**config.mk**
```make
export PLATFORM = ihp-sg13g2
export DESIGN_NAME = cell_unscaler_flat
export DESIGN_NICKNAME = d
export VERILOG_FILES = /design/src/rtl/cell_unscaler_if.sv /design/src/rtl/cell_unscaler.sv /design/src/flat_wrapper.sv
export SDC_FILE = /design/constraint.sdc
export NUM_CORES = 1
export LEC_CHECK = 0
export ABC_AREA = 1
export CORE_MARGIN = 25
export CORE_UTILIZATION = 60
export DETAILED_ROUTE_END_ITERATION = 10
export DONT_BUFFER_PORTS = 1
export PLACE_DENSITY = 0.8
export SYNTH_ARGS = -nofsm -noshare
export SYNTH_HDL_FRONTEND = slang
export SYNTH_SLANG_ARGS = --single-unit
```
**constraint.sdc**
```tcl
create_clock -name clk -period 5.1 [get_ports clk]
set_input_delay 0.51 -clock clk [delete_from_list [all_inputs] [get_ports clk]]
set_output_delay 0.51 -clock clk [all_outputs]
set_load 0.01 [all_outputs]
```
**src/rtl/cell_unscaler_if.sv**
```systemverilog
// Cell-request / pixel-stream bundle for cell_unscaler.
//   Request side : req_valid, req_ready, cell_column, cell_row
//   Pixel side   : pix_valid, pix_ready, pixel_column, pixel_row,
//                  pix_last, pix_border, done
//   master modport: the requester / frame-buffer writer side
//   slave  modport: the cell_unscaler side
interface cell_unscaler_if #(
  parameter int unsigned CELL_BITS = 7,
  parameter int unsigned PIX_BITS  = 12
);

  logic                 req_valid;
  logic                 req_ready;
  logic [CELL_BITS-1:0] cell_column;
  logic [CELL_BITS-1:0] cell_row;

  logic                 pix_valid;
  logic                 pix_ready;
  logic [PIX_BITS-1:0]  pixel_column;
  logic [PIX_BITS-1:0]  pixel_row;
  logic                 pix_last;
  logic                 pix_border;
  logic                 done;

  modport master (
    output req_valid, cell_column, cell_row, pix_ready,
    input  req_ready, pix_valid, pixel_column, pixel_row,
           pix_last, pix_border, done
  );

  modport slave (
    input  req_valid, cell_column, cell_row, pix_ready,
    output req_ready, pix_valid, pixel_column, pixel_row,
           pix_last, pix_border, done
  );

endinterface

```
**src/rtl/cell_unscaler.sv**
```systemverilog
// cell_unscaler: expands one world-map cell coordinate into every screen
// pixel covered by that cell, emitted in raster order (column fastest).
//
// Ports:
//   clk    - system clock, rising edge
//   reset  - asynchronous, active-high reset
//   bus    - cell_unscaler_if.slave
//            request : req_valid/req_ready handshake, cell_column, cell_row
//            pixels  : pix_valid/pix_ready handshake, pixel_column, pixel_row,
//                      pix_last (final pixel of the cell),
//                      pix_border (pixel on the cell perimeter),
//                      done (one-cycle pulse after the last transfer)
//
// Optional feature: define CELL_UNSCALER_BORDER_EN to generate pix_border;
// otherwise pix_border is tied low.
module cell_unscaler #(
  parameter int unsigned COL_SCALE = 8,   // power of 2
  parameter int unsigned ROW_SCALE = 6,
  parameter int unsigned CELL_BITS = 7,
  parameter int unsigned PIX_BITS  = 12
) (
  input logic            clk,
  input logic            reset,
  cell_unscaler_if.slave bus
);

  localparam int unsigned COL_SHIFT = $clog2(COL_SCALE);
  localparam int unsigned SC_BITS   = (COL_SCALE > 1) ? $clog2(COL_SCALE) : 1;
  localparam int unsigned SR_BITS   = (ROW_SCALE > 1) ? $clog2(ROW_SCALE) : 1;
  localparam logic [SC_BITS-1:0] SC_MAX = SC_BITS'(COL_SCALE - 1);
  localparam logic [SR_BITS-1:0] SR_MAX = SR_BITS'(ROW_SCALE - 1);

  typedef enum logic {
    IDLE = 1'b0,
    WALK = 1'b1
  } state_t;

  // Multiplier-free row base: sum of shifted copies for each set bit of
  // ROW_SCALE, e.g. (r<<2)+(r<<1) for 6.
  function automatic logic [PIX_BITS-1:0] row_base(input logic [CELL_BITS-1:0] r);
    logic [PIX_BITS-1:0] acc;
    logic [PIX_BITS-1:0] rx;
    acc = '0;
    rx  = PIX_BITS'(r);
    for (int i = 0; i < PIX_BITS; i++) begin
      if (ROW_SCALE[i]) acc = acc + (rx << i);
    end
    return acc;
  endfunction

  state_t              state_q,    state_d;
  logic [PIX_BITS-1:0] base_col_q, base_col_d;
  logic [PIX_BITS-1:0] base_row_q, base_row_d;
  logic [SC_BITS-1:0]  sub_col_q,  sub_col_d;
  logic [SR_BITS-1:0]  sub_row_q,  sub_row_d;

  logic                req_ready_q,    req_ready_d;
  logic                pix_valid_q,    pix_valid_d;
  logic [PIX_BITS-1:0] pixel_column_q, pixel_column_d;
  logic [PIX_BITS-1:0] pixel_row_q,    pixel_row_d;
  logic                pix_last_q,     pix_last_d;
  logic                done_q,         done_d;
  logic                walk_d;

  // Next-state, counter advance and registered-output preparation.
  always_comb begin
    state_d    = state_q;
    base_col_d = base_col_q;
    base_row_d = base_row_q;
    sub_col_d  = sub_col_q;
    sub_row_d  = sub_row_q;
    done_d     = 1'b0;

    case (state_q)
      IDLE: begin
        if (bus.req_valid && req_ready_q) begin
          base_col_d = PIX_BITS'(bus.cell_column) << COL_SHIFT;
          base_row_d = row_base(bus.cell_row);
          sub_col_d  = '0;
          sub_row_d  = '0;
          state_d    = WALK;
        end
      end
      default: begin
        if (pix_valid_q && bus.pix_ready) begin
          if (sub_col_q == SC_MAX) begin
            sub_col_d = '0;
            if (sub_row_q == SR_MAX) begin
              sub_row_d = '0;
              state_d   = IDLE;
              done_d    = 1'b1;
            end else begin
              sub_row_d = sub_row_q + SR_BITS'(1);
            end
          end else begin
            sub_col_d = sub_col_q + SC_BITS'(1);
          end
        end
      end
    endcase

    // Outputs are derived from the next state so they register alongside it;
    // a stalled transfer leaves every input unchanged, so outputs hold.
    walk_d         = (state_d == WALK);
    req_ready_d    = !walk_d;
    pix_valid_d    = walk_d;
    pixel_column_d = walk_d ? (base_col_d + PIX_BITS'(sub_col_d)) : '0;
    pixel_row_d    = walk_d ? (base_row_d + PIX_BITS'(sub_row_d)) : '0;
    pix_last_d     = walk_d && (sub_col_d == SC_MAX) && (sub_row_d == SR_MAX);
  end

  // State, counters and output registers.
  always_ff @(posedge clk or posedge reset) begin
    if (reset) begin
      state_q        <= IDLE;
      base_col_q     <= '0;
      base_row_q     <= '0;
      sub_col_q      <= '0;
      sub_row_q      <= '0;
      req_ready_q    <= 1'b1;
      pix_valid_q    <= 1'b0;
      pixel_column_q <= '0;
      pixel_row_q    <= '0;
      pix_last_q     <= 1'b0;
      done_q         <= 1'b0;
    end else begin
      state_q        <= state_d;
      base_col_q     <= base_col_d;
      base_row_q     <= base_row_d;
      sub_col_q      <= sub_col_d;
      sub_row_q      <= sub_row_d;
      req_ready_q    <= req_ready_d;
      pix_valid_q    <= pix_valid_d;
      pixel_column_q <= pixel_column_d;
      pixel_row_q    <= pixel_row_d;
      pix_last_q     <= pix_last_d;
      done_q         <= done_d;
    end
  end

`ifdef CELL_UNSCALER_BORDER_EN
  logic pix_border_q, pix_border_d;

  // Perimeter flag, aligned with the pixel it describes.
  always_comb begin
    pix_border_d = walk_d && ((sub_col_d == '0) || (sub_col_d == SC_MAX) ||
                              (sub_row_d == '0) || (sub_row_d == SR_MAX));
  end

  always_ff @(posedge clk or posedge reset) begin
    if (reset) pix_border_q <= 1'b0;
    else       pix_border_q <= pix_border_d;
  end

  assign bus.pix_border = pix_border_q;
`else
  assign bus.pix_border = 1'b0;
`endif

  assign bus.req_ready    = req_ready_q;
  assign bus.pix_valid    = pix_valid_q;
  assign bus.pixel_column = pixel_column_q;
  assign bus.pixel_row    = pixel_row_q;
  assign bus.pix_last     = pix_last_q;
  assign bus.done         = done_q;

endmodule

```
**src/flat_wrapper.sv**
```systemverilog
// flat-port wrapper written by rule: the top's interface ports become plain ports
module cell_unscaler_flat 
#(
  parameter int unsigned COL_SCALE = 8,                
  parameter int unsigned ROW_SCALE = 6,
  parameter int unsigned CELL_BITS = 7,
  parameter int unsigned PIX_BITS  = 12
)
  (clk, reset, bus_req_valid, bus_cell_column, bus_cell_row, bus_pix_ready, bus_req_ready, bus_pix_valid, bus_pixel_column, bus_pixel_row, bus_pix_last, bus_pix_border, bus_done);
  cell_unscaler_if #(.CELL_BITS(CELL_BITS), .PIX_BITS(PIX_BITS)) bus_i ();
  input logic clk;
  input logic reset;
  input wire logic [$bits(bus_i.req_valid)-1:0] bus_req_valid;
  input wire logic [$bits(bus_i.cell_column)-1:0] bus_cell_column;
  input wire logic [$bits(bus_i.cell_row)-1:0] bus_cell_row;
  input wire logic [$bits(bus_i.pix_ready)-1:0] bus_pix_ready;
  output wire logic [$bits(bus_i.req_ready)-1:0] bus_req_ready;
  output wire logic [$bits(bus_i.pix_valid)-1:0] bus_pix_valid;
  output wire logic [$bits(bus_i.pixel_column)-1:0] bus_pixel_column;
  output wire logic [$bits(bus_i.pixel_row)-1:0] bus_pixel_row;
  output wire logic [$bits(bus_i.pix_last)-1:0] bus_pix_last;
  output wire logic [$bits(bus_i.pix_border)-1:0] bus_pix_border;
  output wire logic [$bits(bus_i.done)-1:0] bus_done;
  assign bus_i.req_valid = bus_req_valid;
  assign bus_i.cell_column = bus_cell_column;
  assign bus_i.cell_row = bus_cell_row;
  assign bus_i.pix_ready = bus_pix_ready;
  assign bus_req_ready = bus_i.req_ready;
  assign bus_pix_valid = bus_i.pix_valid;
  assign bus_pixel_column = bus_i.pixel_column;
  assign bus_pixel_row = bus_i.pixel_row;
  assign bus_pix_last = bus_i.pix_last;
  assign bus_pix_border = bus_i.pix_border;
  assign bus_done = bus_i.done;
  cell_unscaler #(.COL_SCALE(COL_SCALE), .ROW_SCALE(ROW_SCALE), .CELL_BITS(CELL_BITS), .PIX_BITS(PIX_BITS)) u_core (.clk(clk), .reset(reset), .bus(bus_i));
endmodule
```
======== After elaboration in Yosys (flattened, before gate mapping) ========
Cells that the tools add are included.
storage, ports and cells
  logic and storage cells ................. 48
  output and inout port bits .............. 29
  bits of input ports ..................... 18
  register bits after elaboration ......... 58
operators by class
  multiplexer cells ....................... 24
  add/subtract/negate cells ............... 5
  eq/ne operators ......................... 4
  reduce and logical (&&, ||, !) cells .... 5
operators by type and width
  operator                                                        count
  12-bit two-way mux                                              6
  3-bit two-way mux                                               9
  12-bit by 3-bit adder with 12-bit output                        2
  3-bit equality test (second input constant)                     4
  8-bit by 9-bit adder with 10-bit output                         1
  1-bit two-way mux                                               9
  3-bit by 1-bit adder with 3-bit output (second input constant)  2
  1-bit logical AND                                               4
  1-bit zero test                                                 1

======== Longest topological paths before layout ========
Gate-level depths: netlist of the first run.
  depth in word-level cells ............... 7
  depth in mapped cells ................... 18
  gate-level depth less buffers ........... 18

======== Least setup slack after synthesis of the first run ========
Ideal clock, no wire load.
  kind .................................... input port to flip-flop
  start point ............................. input port bus_pix_ready
  end point ............................... register u_core.pixel_row_q[11], in the netlist u_core.bus.pixel_row[11]
  cell stages on the path ................. 15
  data required time ...................... 4,981 ps
  library setup time ...................... 119 ps
  path slack .............................. 3,054 ps
  data arrival time ....................... 1,927 ps
  path buffers ............................ 0
  path through ............................ nand3_1 nor3_2 nand3_1 nand2_2 nand2b_2 nand2_2 xnor2_1 nor2b_2 nor2b_2 nor3_2 nand4_1 nor3_2 nand2_2 nand2_1 nor2b_2
between the ends
  word-level cells in the longest chain between the ends .. 5
RTL lines
  item                                      line                  RTL
  start, declared                           flat_wrapper.sv:16    input wire logic [$bits(bus_i.pix_ready)-1:0] bus_pix_ready;
  1-bit logical AND (*)                     cell_unscaler.sv:85   if (pix_valid_q && bus.pix_ready) begin
  3-bit two-way mux                         cell_unscaler.sv:85
  3-bit two-way mux                         cell_unscaler.sv:74   case (state_q)
  12-bit by 3-bit adder with 12-bit output  cell_unscaler.sv:108  pixel_row_d = walk_d ? (base_row_d + PIX_BITS'(sub_row_d)) : '0;
  12-bit two-way mux (*)                    cell_unscaler.sv:108
  net u_core.pixel_row_d[11]                cell_unscaler.sv:60   logic [PIX_BITS-1:0] pixel_row_q, pixel_row_d;
  end signal, assigned                      cell_unscaler.sv:135  pixel_row_q <= pixel_row_d;
  end, declared                             cell_unscaler.sv:60
Mark *: on every way through the listed nets, which the timed path passes. The rest lies on a longest branch.

======== Worst setup path after layout of the first run ========
  start point ............................. register u_core.state_q
  end point ............................... register u_core.pixel_column_q[11], in the netlist u_core.bus.pixel_column[11]
RTL lines
  item                                      line                  RTL
  start, declared                           cell_unscaler.sv:51   state_t state_q, state_d;
  start signal, assigned                    cell_unscaler.sv:127  state_q <= state_d;
  12-bit two-way mux                        cell_unscaler.sv:74
  net u_core.base_col_d[2]                  cell_unscaler.sv:52   logic [PIX_BITS-1:0] base_col_q, base_col_d;
  12-bit by 3-bit adder with 12-bit output  cell_unscaler.sv:107  pixel_column_d = walk_d ? (base_col_d + PIX_BITS'(sub_col_d)) : '0;
  12-bit two-way mux                        cell_unscaler.sv:107
  net u_core.pixel_column_d[11]             cell_unscaler.sv:59   logic [PIX_BITS-1:0] pixel_column_q, pixel_column_d;
  end signal, assigned                      cell_unscaler.sv:134  pixel_column_q <= pixel_column_d;
  end, declared                             cell_unscaler.sv:59
The timed path passes the listed nets, and every way through them passes these cells.

==> results of run 1 <==
==> layer usage <==
| layer | GRT usage | vias up |
|---|---|---|
| Metal1 | - | 1043 |
| Metal2 | 0.158 | 848 |
| Metal4 | 0 | 0 |
| Metal5 | 0 | - |
| Metal3 | 0.0880 | 36 |
==> worst max-delay path by stage <==
stage / start / end / slack, ns / cells after the start
5_1_grt: u_core.state_q$_DFF_PP0_ / u_core.bus.pixel_column[11]$_DFF_PP0_ / 2.47 / 18
3_5_place_dp: bus_req_valid / u_core.bus.pixel_column[11]$_DFF_PP0_ / 2.57 / 19
4_1_cts: u_core.state_q$_DFF_PP0_ / u_core.bus.pixel_column[11]$_DFF_PP0_ / 2.72 / 18
2_1_floorplan: bus_pix_ready / u_core.bus.pixel_row[11]$_DFF_PP0_ / 3.05 / 15
6_report: u_core.state_q$_DFF_PP0_ / u_core.bus.pixel_column[11]$_DFF_PP0_ / 2.74 / 18
3_3_place_gp: bus_req_valid / u_core.bus.pixel_column[11]$_DFF_PP0_ / 2.73 / 19
==> flip-flops by register name, indices dropped and copies added (netlist names) <==
signal / count
u_core.bus.pix_last: 1
u_core.sub_row_q: 3
u_core.state_q: 1
u_core.bus.done: 1
u_core.sub_col_q: 3
u_core.base_col_q: 12
u_core.base_row_q: 12
u_core.bus.pixel_column: 12
u_core.bus.req_ready: 1
u_core.bus.pixel_row: 12
==> report_power, final <==
part | switching, mW | internal, mW
combinational | 0.170 | 0.114
clock | 0.126 | 0.239
sequential | 0.0591 | 0.839
==> final cells by class <==
type	instances	area, um2	share of cell area
multi-input combinational	186	1740	0.323
inverter	46	250	0.0464
tie	1	7.26	0.00135
sequential	58	2840	0.527
clock inverter	6	32.7	0.00606
clock buffer	17	392	0.0727
timing repair buffer	17	123	0.0229
==> cell families (layout without fill, tap and decap cells) <==
group | count (synthesis) | in the layout | synth area share
flip-flops | 58 | 58 | 0.576
multiplexers | 1 | 1 | 0.00368
other | 1 | 1 | 0.00147
AND/OR/NAND/NOR | 142 | 142 | 0.252
buffers and inverters | 52 | 86 | 0.0695
XOR/XNOR | 12 | 12 | 0.0353
AO/OA/AOI/OAI | 31 | 31 | 0.0625
==> synth_stat cells <==
| cell | n | share of area |
|---|---|---|
| tielo | 1 | 0.0015 |
| buf_8 | 3 | 0.014 |
| nand2b_1 | 7 | 0.013 |
| buf_1 | 3 | 0.0044 |
| and2_1 | 4 | 0.0074 |
| nand2b_2 | 1 | 0.0029 |
| a21oi_2 | 1 | 0.0029 |
| nor3_2 | 5 | 0.017 |
| nor3_1 | 16 | 0.029 |
| inv_1 | 46 | 0.051 |
| dfrbpq_1 | 58 | 0.58 |
| nor2_1 | 37 | 0.054 |
| nand4_1 | 3 | 0.0066 |
| xor2_1 | 5 | 0.015 |
| a22oi_1 | 2 | 0.0044 |
| xnor2_1 | 7 | 0.021 |
| nor2b_2 | 3 | 0.0077 |
| a21oi_1 | 9 | 0.017 |
| nor4_2 | 1 | 0.0044 |
| nor2b_1 | 14 | 0.026 |
| nor2_2 | 2 | 0.0044 |
| o21ai_1 | 14 | 0.026 |
| nand3_1 | 8 | 0.015 |
| mux2_1 | 1 | 0.0037 |
| nand2_2 | 5 | 0.011 |
| a21o_1 | 5 | 0.013 |
| nor4_1 | 1 | 0.0022 |
| nand2_1 | 35 | 0.051 |
==> per-stage QoR <==
step | setup WS, ns | utilization | std cells
after floorplan | 3.05 | - | 297
after global placement | 2.73 | 0.633 | 308
after detailed placement | 2.57 | 0.633 | 308
after CTS | 2.72 | 0.687 | 331
after global routing | 2.47 | 0.687 | 331
final | 2.74 | 0.687 | 331
==> out/metrics.yaml, run 1 <==
crit_type: "reg -> reg"
antenna_found_initial: 0
metal2_length_um: 4440
dr.pass1.iters: 4
fin_hold_ws_ns: 0.284
vias_per_cell: 5.82
cts_tree: "built"
cp_max_fo: 8
max_slew_margin: 0.912
worstReg2RegEnd: "u_core.bus.pixel_column[11]$_DFF_PP0_"
route.detailed.drc: 0
gp_congestion: 0.502
syn2layout_area_growth_pct: 9.23
rsz0062_at_grt: "no"
r2r-start: "u_core.state_q$_DFF_PP0_"
wl_per_cell_um: 23.6
die_y_um: 141
drtIter0Drc: 109
cts_num_sinks: 58
min_period_over_period: 0.462
cp.arrival_ns: 2.56
cts-root-buf: "buf_4"
antenna_left: 0
synth_seq_cells: 58
ir_drop_mv: 1.99
die_area_um2: 19800
numCtsBuffers: 17
grt_max_degree: 17
end_kind: "register"
finalSetupViolCount: 0
coreArea_um2: 7850
drv_slew: 0
clk_pin_slew_worst_paths_ns: 0.03
final_area_um2: 5390
insertion_delay_ns: 0.33
dpl.hpwl_um: 6170
yosys_warnings: 1
syn_inst: 297
first_global_vias: 1988
hold_end: "u_core.base_row_q[0]$_DFF_PP0_"
fillCellCount: 359
ff2ff_setup_slack_ns: 2.74
pwr_density_cell_nw_per_um2: 287
cts_hold_buf: 0
cts_resized: 0
io_pins: 47
die_w_um: 141
syn_area_um2: 4940
violations: "max-fanout violations"
wl_metal4_um: 170
cp_slowest_cell: "dfrbpq_1"
n_tap_cell: 0
num_vias: 1927
slowest_delay_ns: 0.27
portBuffers: 0
worstPathCellList: "inv_1 > nand2_2 > buf_1 > buf_1 > inv_1 > nor2b_1 > xnor2_1 > inv_1 > nor2_1 > nor2b_1 > nor3_2 > and2_1 > nand2_2 > nor4_2 > nand2_1 > nand2_1 > nand2_1 > nor2_1"
grt_usage: 0.0595
cp-start-kind: "register"
drive_gt1_frac: 0.106
fin_tns_setup_ns: 0
min_period_ns: 2.36
num_rows: 23
placed_cell_area_um2: 4970
max_cap_viol_count: 0
holdPathStages: 1
syn_area_per_cell_um2: 16.6
top_layer: "Metal4"
worstHoldStart: "u_core.base_row_q[0]$_DFF_PP0_"
initial_core_util: 0.629
p_leak_nw: 189
grt_first_pass_wirelength_um: 12800
clock.fmax_mhz: 424
ys_seq_area_frac: 0.576
status: "finished, violations left"
skew_ns: 0.00436
wl_metal3_um: 3200
hold_class: "reg -> reg"
critPathTopFamily: "simple AND/OR/NAND/NOR gates"
p_total_mw: 1.55
finalHoldViolCount: 0
n_antenna_cell: 0
nets: 345
synth.distinct_cells: 28
ff2ff_path_depth: 18
cts.htree.levels: 4
cts_setup_buffers: 0
synthesis.nets: 315
drv_fanout: 1
tightest_slew_ns: 0.220
crit_buf_inv: 5
cts_buffer_depth: 2
cp.required_ns: 5.31
final_common_cell: "dfrbpq_1"
grt_overflow: 0
layout_common_cells: "dfrbpq_1 (58), inv_1 (52), nor2_1 (37)"
routed_wl_um: 7820
(Power assumes the default switching activity.)
==> inputs of run 2 (changes only) <==
--- a/config.mk
+++ b/config.mk
@@ -5,12 +5,12 @@
 export SDC_FILE = /design/constraint.sdc
 export NUM_CORES = 1
 export LEC_CHECK = 0
-export ABC_AREA = 1
+export ABC_AREA = 0
 export CORE_MARGIN = 25
-export CORE_UTILIZATION = 60
+export CORE_UTILIZATION = 56
 export DETAILED_ROUTE_END_ITERATION = 10
 export DONT_BUFFER_PORTS = 1
-export PLACE_DENSITY = 0.8
+export PLACE_DENSITY = 0.77
 export SYNTH_ARGS = -nofsm -noshare
 export SYNTH_HDL_FRONTEND = slang
 export SYNTH_SLANG_ARGS = --single-unit
==> constraint.sdc (replaced) <==
create_clock -name clk -period 2 [get_ports clk]
set_input_delay 0.2 -clock clk [delete_from_list [all_inputs] [get_ports clk]]
set_output_delay 0.2 -clock clk [all_outputs]
set_load 0.01 [all_outputs]
==> run 2 against run 1 <==
  * The run still ends with max-fanout violations unresolved
  * Synthesized cell count up 10%
  * Maximum frequency is 35% higher
  * Wire length is 25% higher
  * Synthesized area is 13% higher
  * Setup slack lost 2.5 ns
  * First-iteration DRC count increased by 74%
  * Combinational power grew to 2.9 times the previous value
  * Clock power grew to 2.6 times the previous value
  * Sequential power increased to 2.6 times the previous value
  * Core utilization is 6.6 points lower
  * Die area increased by 14%
==> out/metrics.yaml, run 2 <==
initial_core_util: 0.573
insertion_delay_ns: 0.33
cts_num_sinks: 58
num_vias: 2411
dp.cells: 340
yosys_warnings: 1
ys_top_cells_by_area: "dfrbpq_1 (51%), xnor2_1 (6.0%), mux2_1 (4.2%)"
fillCellCount: 501
dp_slack_ns: 0.287
route.detailed.drc: 0
grt_overflow: 0
gp_congestion: 0.542
nets: 379
final_cells: 365
cp_max_fo: 8
synth_comb_area_leader: "simple AND/OR/NAND/NOR gates"
violations: "max-fanout violations"
crit_start: "u_core.state_q$_DFF_PP0_"
vias_per_cell: 6.61
die_w_um: 150
fin_tns_setup_ns: 0
grt_first_pass_wirelength_um: 15300
final_common_cell: "dfrbpq_1"
synth.distinct_cells: 33
final.setup.worst_slack_ns: 0.258
grt_usage: 0.0629
drv_fanout: 1
cts_hold_buf: 1
wl_per_cell_um: 26.7
dr.pass1.iters: 4
regArea_um2: 2840
layout_common_cells: "dfrbpq_1 (58), nand2_1 (31), nor2_1 (31)"
synth-main-ff-cell: "dfrbpq_1"
cp.required_ns: 2.19
r2r-start: "u_core.state_q$_DFF_PP0_"
synth_top_area_frac: 0.508
clock.fmax_mhz: 574
cts_setup_buffers: 0
min_period_over_period: 0.871
n_tap_cell: 0
p_leak_nw: 266
first_global_vias: 2382
grt_max_degree: 17
end_kind: "register"
routed_wl_um: 9760
min_period_ns: 1.74
synth_seq_cells: 58
ys_top_cells_by_count: "dfrbpq_1 (58), nand2_1 (31), nor2_1 (31)"
synth_compound_area_frac: 0.103
io_pins: 47
crit_type: "reg -> reg"
die_y_um: 150
syn_inst: 327
worstHoldStart: "bus_cell_column[6]"
syn_area_um2: 5590
max_slew_margin: 0.823
clk_pin_slew_worst_paths_ns: 0.03
ir_drop_mv: 7.11
drive_gt1_frac: 0.0712
cts_tree: "built"
synthSimpleGateAreaFrac: 0.223
dpl.hpwl_um: 7500
finalHoldViolCount: 0
syn2layout_area_growth_pct: 8.40
synthesis.nets: 345
numCtsBuffers: 17
yosysTopAreaCell: "dfrbpq_1"
portBuffers: 0
synthMuxAreaShare: 0.0422
cp-start-kind: "register"
n_antenna_cell: 0
cts_buffer_depth: 2
finalSetupViolCount: 0
hold_class: "in -> reg"
yosysMostFrequentCell: "dfrbpq_1"
antenna_found_initial: 0
skew_ns: 0.00395
cts_resized: 0
syn_area_per_cell_um2: 17.1
cts.htree.levels: 4
max_cap_viol_count: 0
pwr_density_cell_nw_per_um2: 677
rsz0062_at_grt: "no"
synth_xor_area_frac: 0.0701
status: "finished, violations left"
multi_input_area_um2: 2450
antenna_left: 0
cp.arrival_ns: 1.93
die_area_um2: 22500
p_total_mw: 4.11
cts-root-buf: "buf_4"
final_util: 0.621
coreArea_um2: 9770
drv_slew: 0
drtIter0Drc: 190
tightest_slew_ns: 0.445
num_rows: 26
ys_seq_area_frac: 0.508
[run 2: cell types whose count changed after synthesis, moves of 5 or more]
cell and delta:
inv_1 -28, nor2_1 -6, nor3_1 -6, nand4_1 +8
buf_4 +5, nand2_2 -5, and2_1 +14, a221oi_1 +7
o21ai_1 +10, mux2_1 +12, nor2b_1 -8, xnor2_1 +16
a21oi_1 +7
[run 2: layout make-up]
cell class              count  share of cell area
tie cells                   1             0.00120
inverters                  18              0.0162
flip-flops and latches     58               0.469
multi-input cells         235               0.404
clock buffers              17              0.0646
repair buffers             30              0.0398
clock inverters             6             0.00539
[run 2: worst paths after layout]
path | endpoint | cells past startpoint | slack [ns]
min | u_core.base_col_q[9]$_DFF_PP0_ | 1 | 0.03
min in group asynchronous | u_core.bus.pixel_column[11]$_DFF_PP0_ | 1 | 0.12
max in group asynchronous | u_core.base_row_q[1]$_DFF_PP0_ | 3 | 1.36
max | u_core.bus.pixel_column[11]$_DFF_PP0_ | 9 | 0.26
max reg2reg | u_core.bus.pixel_column[11]$_DFF_PP0_ | 9 | 0.26
min reg2reg | u_core.base_row_q[10]$_DFF_PP0_ | 1 | 0.29
[run 2: metrics by stage]
| step | area [um2] | hold slack, ns |
|---|---|---|
| floorplan | 5590 | 0.264 |
| global placement | 5610 | 0.274 |
| detailed placement | 5610 | 0.283 |
| CTS | 6050 | 0.0119 |
| global route | 6060 | 0.00126 |
| finish | 6060 | 0.0261 |
[run 2: cells by family (layout without fill, tap and decap cells)]
family,count (synthesis),after routing
AOI/OAI and AO/OA,56,56
xor gates and xnor gates,27,27
buffers and inverters,33,71
DFF,58,58
muxes,13,13
other,1,1
and+or+nand+nor,139,139
[run 2: per-layer routing]
metal	vias to the layer above	wire [um]	GRT usage
Metal3	61	4240	0.0939
Metal5	-	0	0
Metal4	0	255	0
Metal1	1244	-	-
Metal2	1106	5260	0.166
[run 2: critical path: stages, from the launching register on]
cell	delay, ns
dfrbpq_1	0.30
buf_1	0.15
buf_1	0.14
nand2b_1	0.08
mux2_1	0.15
nand4_1	0.06
nand4_1	0.29
a21oi_2	0.17
nand3_1	0.11
a221oi_1	0.14
[run 2: power by group]
group	total (mW)	internal (mW)	switching, mW
registers	2.33	2.14	0.189
clock network	0.945	0.610	0.335
logic	0.828	0.357	0.471
total	4.11	3.11	0.994
==> inputs of run 3 (changes only) <==
--- a/config.mk
+++ b/config.mk
@@ -6,11 +6,11 @@
 export NUM_CORES = 1
 export LEC_CHECK = 0
 export ABC_AREA = 0
+export BUFFER_PORTS_ARGS = -buffer_cell sg13g2_buf_2
 export CORE_MARGIN = 25
-export CORE_UTILIZATION = 56
+export CORE_UTILIZATION = 52
 export DETAILED_ROUTE_END_ITERATION = 10
-export DONT_BUFFER_PORTS = 1
-export PLACE_DENSITY = 0.77
+export PLACE_DENSITY = 0.78
 export SYNTH_ARGS = -nofsm -noshare
 export SYNTH_HDL_FRONTEND = slang
 export SYNTH_SLANG_ARGS = --single-unit
==> constraint.sdc (replaced) <==
create_clock -name clk -period 2 [get_ports clk]
set_input_delay 0.6 -clock clk [delete_from_list [all_inputs] [get_ports clk]]
set_output_delay 0.6 -clock clk [all_outputs]
set_load 0.01 [all_outputs]
==> run 3 against run 2 <==
  * The flow still finishes with violations (max-fanout violations)
  * Via count rose by 6.8%
  * Flip-flop and latch count did not move
  * Count of clock-buffer cells in the layout did not move
  * Wire length rose by 5.8%
  * First-iteration DRC count fell by 24%
  * Total power rose by 3.8%
  * Clock skew rose by 0.0011 ns
  * Combinational power rose by 28%
  * Highest routed layer is now Metal5
==> out/metrics.yaml, run 3 (same netlist as run 2, synthesis figures left out) <==
status: "finished, violations left"
violations: "max-fanout violations"
first_global_vias: 2618
cts_resized: 0
cp.arrival_ns: 1.83
finalSetupViolCount: 0
nets: 438
crit_type: "reg -> reg"
fin_tns_setup_ns: 0
n_antenna_cell: 0
cts_tree: "built"
antenna_left: 0
route.detailed.drc: 0
layout_common_cells: "dfrbpq_1 (58), buf_2 (47), buf_1 (41)"
dr.pass1.iters: 4
crit_top_cell: "buf_1"
tightest_slew_ns: 0.267
power.combinational.fraction: 0.248
antenna_found_initial: 0
min_period_over_period: 0.820
cp_slowest_cell: "dfrbpq_1"
initial_core_util: 0.531
dp_slack_ns: 0.0542
metal2_length_um: 5460
final.setup.worst_slack_ns: 0.359
die_w_um: 154
gp_congestion: 0.515
switching_share: 0.243
numCtsBuffers: 17
hold_class: "reg -> reg"
cts_hold_buf: 0
portBuffers: 45
drv_slew: 0
switchingPower_mw: 1.03
vias_per_cell: 6.07
cts-root-buf: "buf_4"
wl_per_cell_um: 24.4
grt_overflow: 0
cts.htree.levels: 4
rsz0062_at_grt: "no"
ir_drop_mv: 4.95
end_kind: "register"
drive_gt1_frac: 0.167
cts_buffer_depth: 2
routed_wl_um: 10300
clk_pin_slew_worst_paths_ns: 0.03
syn2layout_area_growth_pct: 17.3
clock.fmax_mhz: 609
max_cap_viol_count: 0
insertion_delay_ns: 0.33
coreArea_um2: 10500
cts_num_sinks: 58
grt_first_pass_wirelength_um: 16400
cp_max_fo: 7
seqPwrFrac: 0.532
slowest_delay_ns: 0.26
die_y_um: 154
drtIter0Drc: 144
die_area_um2: 23600
wl_metal3_um: 4560
p_clk_frac: 0.220
skew_ns: 0.00506
min_period_ns: 1.64
grt_max_degree: 17
p_int_mw: 3.23
io_pins: 47
n_tap_cell: 0
cp-start-kind: "register"
cp.required_ns: 2.19
pwr_density_cell_nw_per_um2: 649
finalHoldViolCount: 0
worstPathCellList: "buf_1 > buf_1 > nand2b_1 > mux2_1 > nand4_1 > nand4_1 > buf_1 > a21oi_1 > a21oi_1 > nor3_1"
cts_setup_buffers: 0
max_slew_margin: 0.893
final_common_cell: "dfrbpq_1"
grt_usage: 0.0616
num_rows: 27
p_leak_nw: 285
num_vias: 2575
drv_fanout: 1
wl_metal4_um: 275
dpl.hpwl_um: 8180
-- run 3: cell types whose count changed in the layout (fill, tap and decap cells not counted), sizes merged --
cell and delta:
buf +61, dlygate4sd3 -2
-- run 3: layout make-up --
class	instances	area, um2
Timing Repair Buffer	89	738
Clock inverter	6	32.7
Sequential cell	58	2840
Inverter	18	98.0
Tie cell	1	7.26
Multi-Input combinational cell	235	2450
Clock buffer	17	392
Fill cell	556	3970
-- run 3: worst paths after layout --
check	cells past startpoint	endpoint	from	slack (ns)
max in group asynchronous	4	u_core.base_row_q[0]$_DFF_PP0_	reset	0.95
min	2	u_core.base_row_q[11]$_DFF_PP0_	u_core.base_row_q[11]$_DFF_PP0_	0.29
max	10	u_core.bus.pixel_column[8]$_DFF_PP0_	u_core.state_q$_DFF_PP0_	0.36
max reg2reg	10	u_core.bus.pixel_column[8]$_DFF_PP0_	u_core.state_q$_DFF_PP0_	0.36
min in group asynchronous	2	u_core.bus.pixel_column[8]$_DFF_PP0_	reset	0.60
min reg2reg	2	u_core.base_row_q[11]$_DFF_PP0_	u_core.base_row_q[11]$_DFF_PP0_	0.29
-- run 3: power groups by stage --
stage | Clock [mW] | Sequential [mW] | Combinational, mW
3_5_place_dp | 0 | 2.28 | 1.06
5_1_grt | 1.02 | 2.30 | 1.18
6_report | 0.936 | 2.27 | 1.06
4_1_cts | 0.955 | 2.27 | 1.07
2_1_floorplan | 0 | 2.30 | 0.680
3_3_place_gp | 0 | 2.27 | 1.03
-- run 3: worst max-delay path, delay by kind of cell (launching register included) --
kind	cells	cell delay, ns
simple gates	4	0.36
mux	1	0.14
buf+inv	3	0.47
compound gates	2	0.29
flops	1	0.26
-- run 3: stage by stage --
stage	util	total power, mW	instance area [um2]	cells	hold WS [ns]
floorplan	-	2.98	5590	327	0.264
global placement	0.583	3.30	6140	401	0.277
detailed placement	0.583	3.34	6140	401	0.284
CTS	0.623	4.29	6560	424	0.294
global route	0.623	4.49	6560	424	0.309
finish	0.623	4.26	6560	424	0.295
-- run 3: layer usage --
| metal | up-vias | track usage | part of all wire |
|---|---|---|---|
| Metal3 | 48 | 0.0969 | 0.44 |
| Metal5 | - | 0 | 0.0020 |
| Metal4 | 4 | 0.000961 | 0.027 |
| Metal1 | 1361 | - | - |
| Metal2 | 1162 | 0.155 | 0.53 |
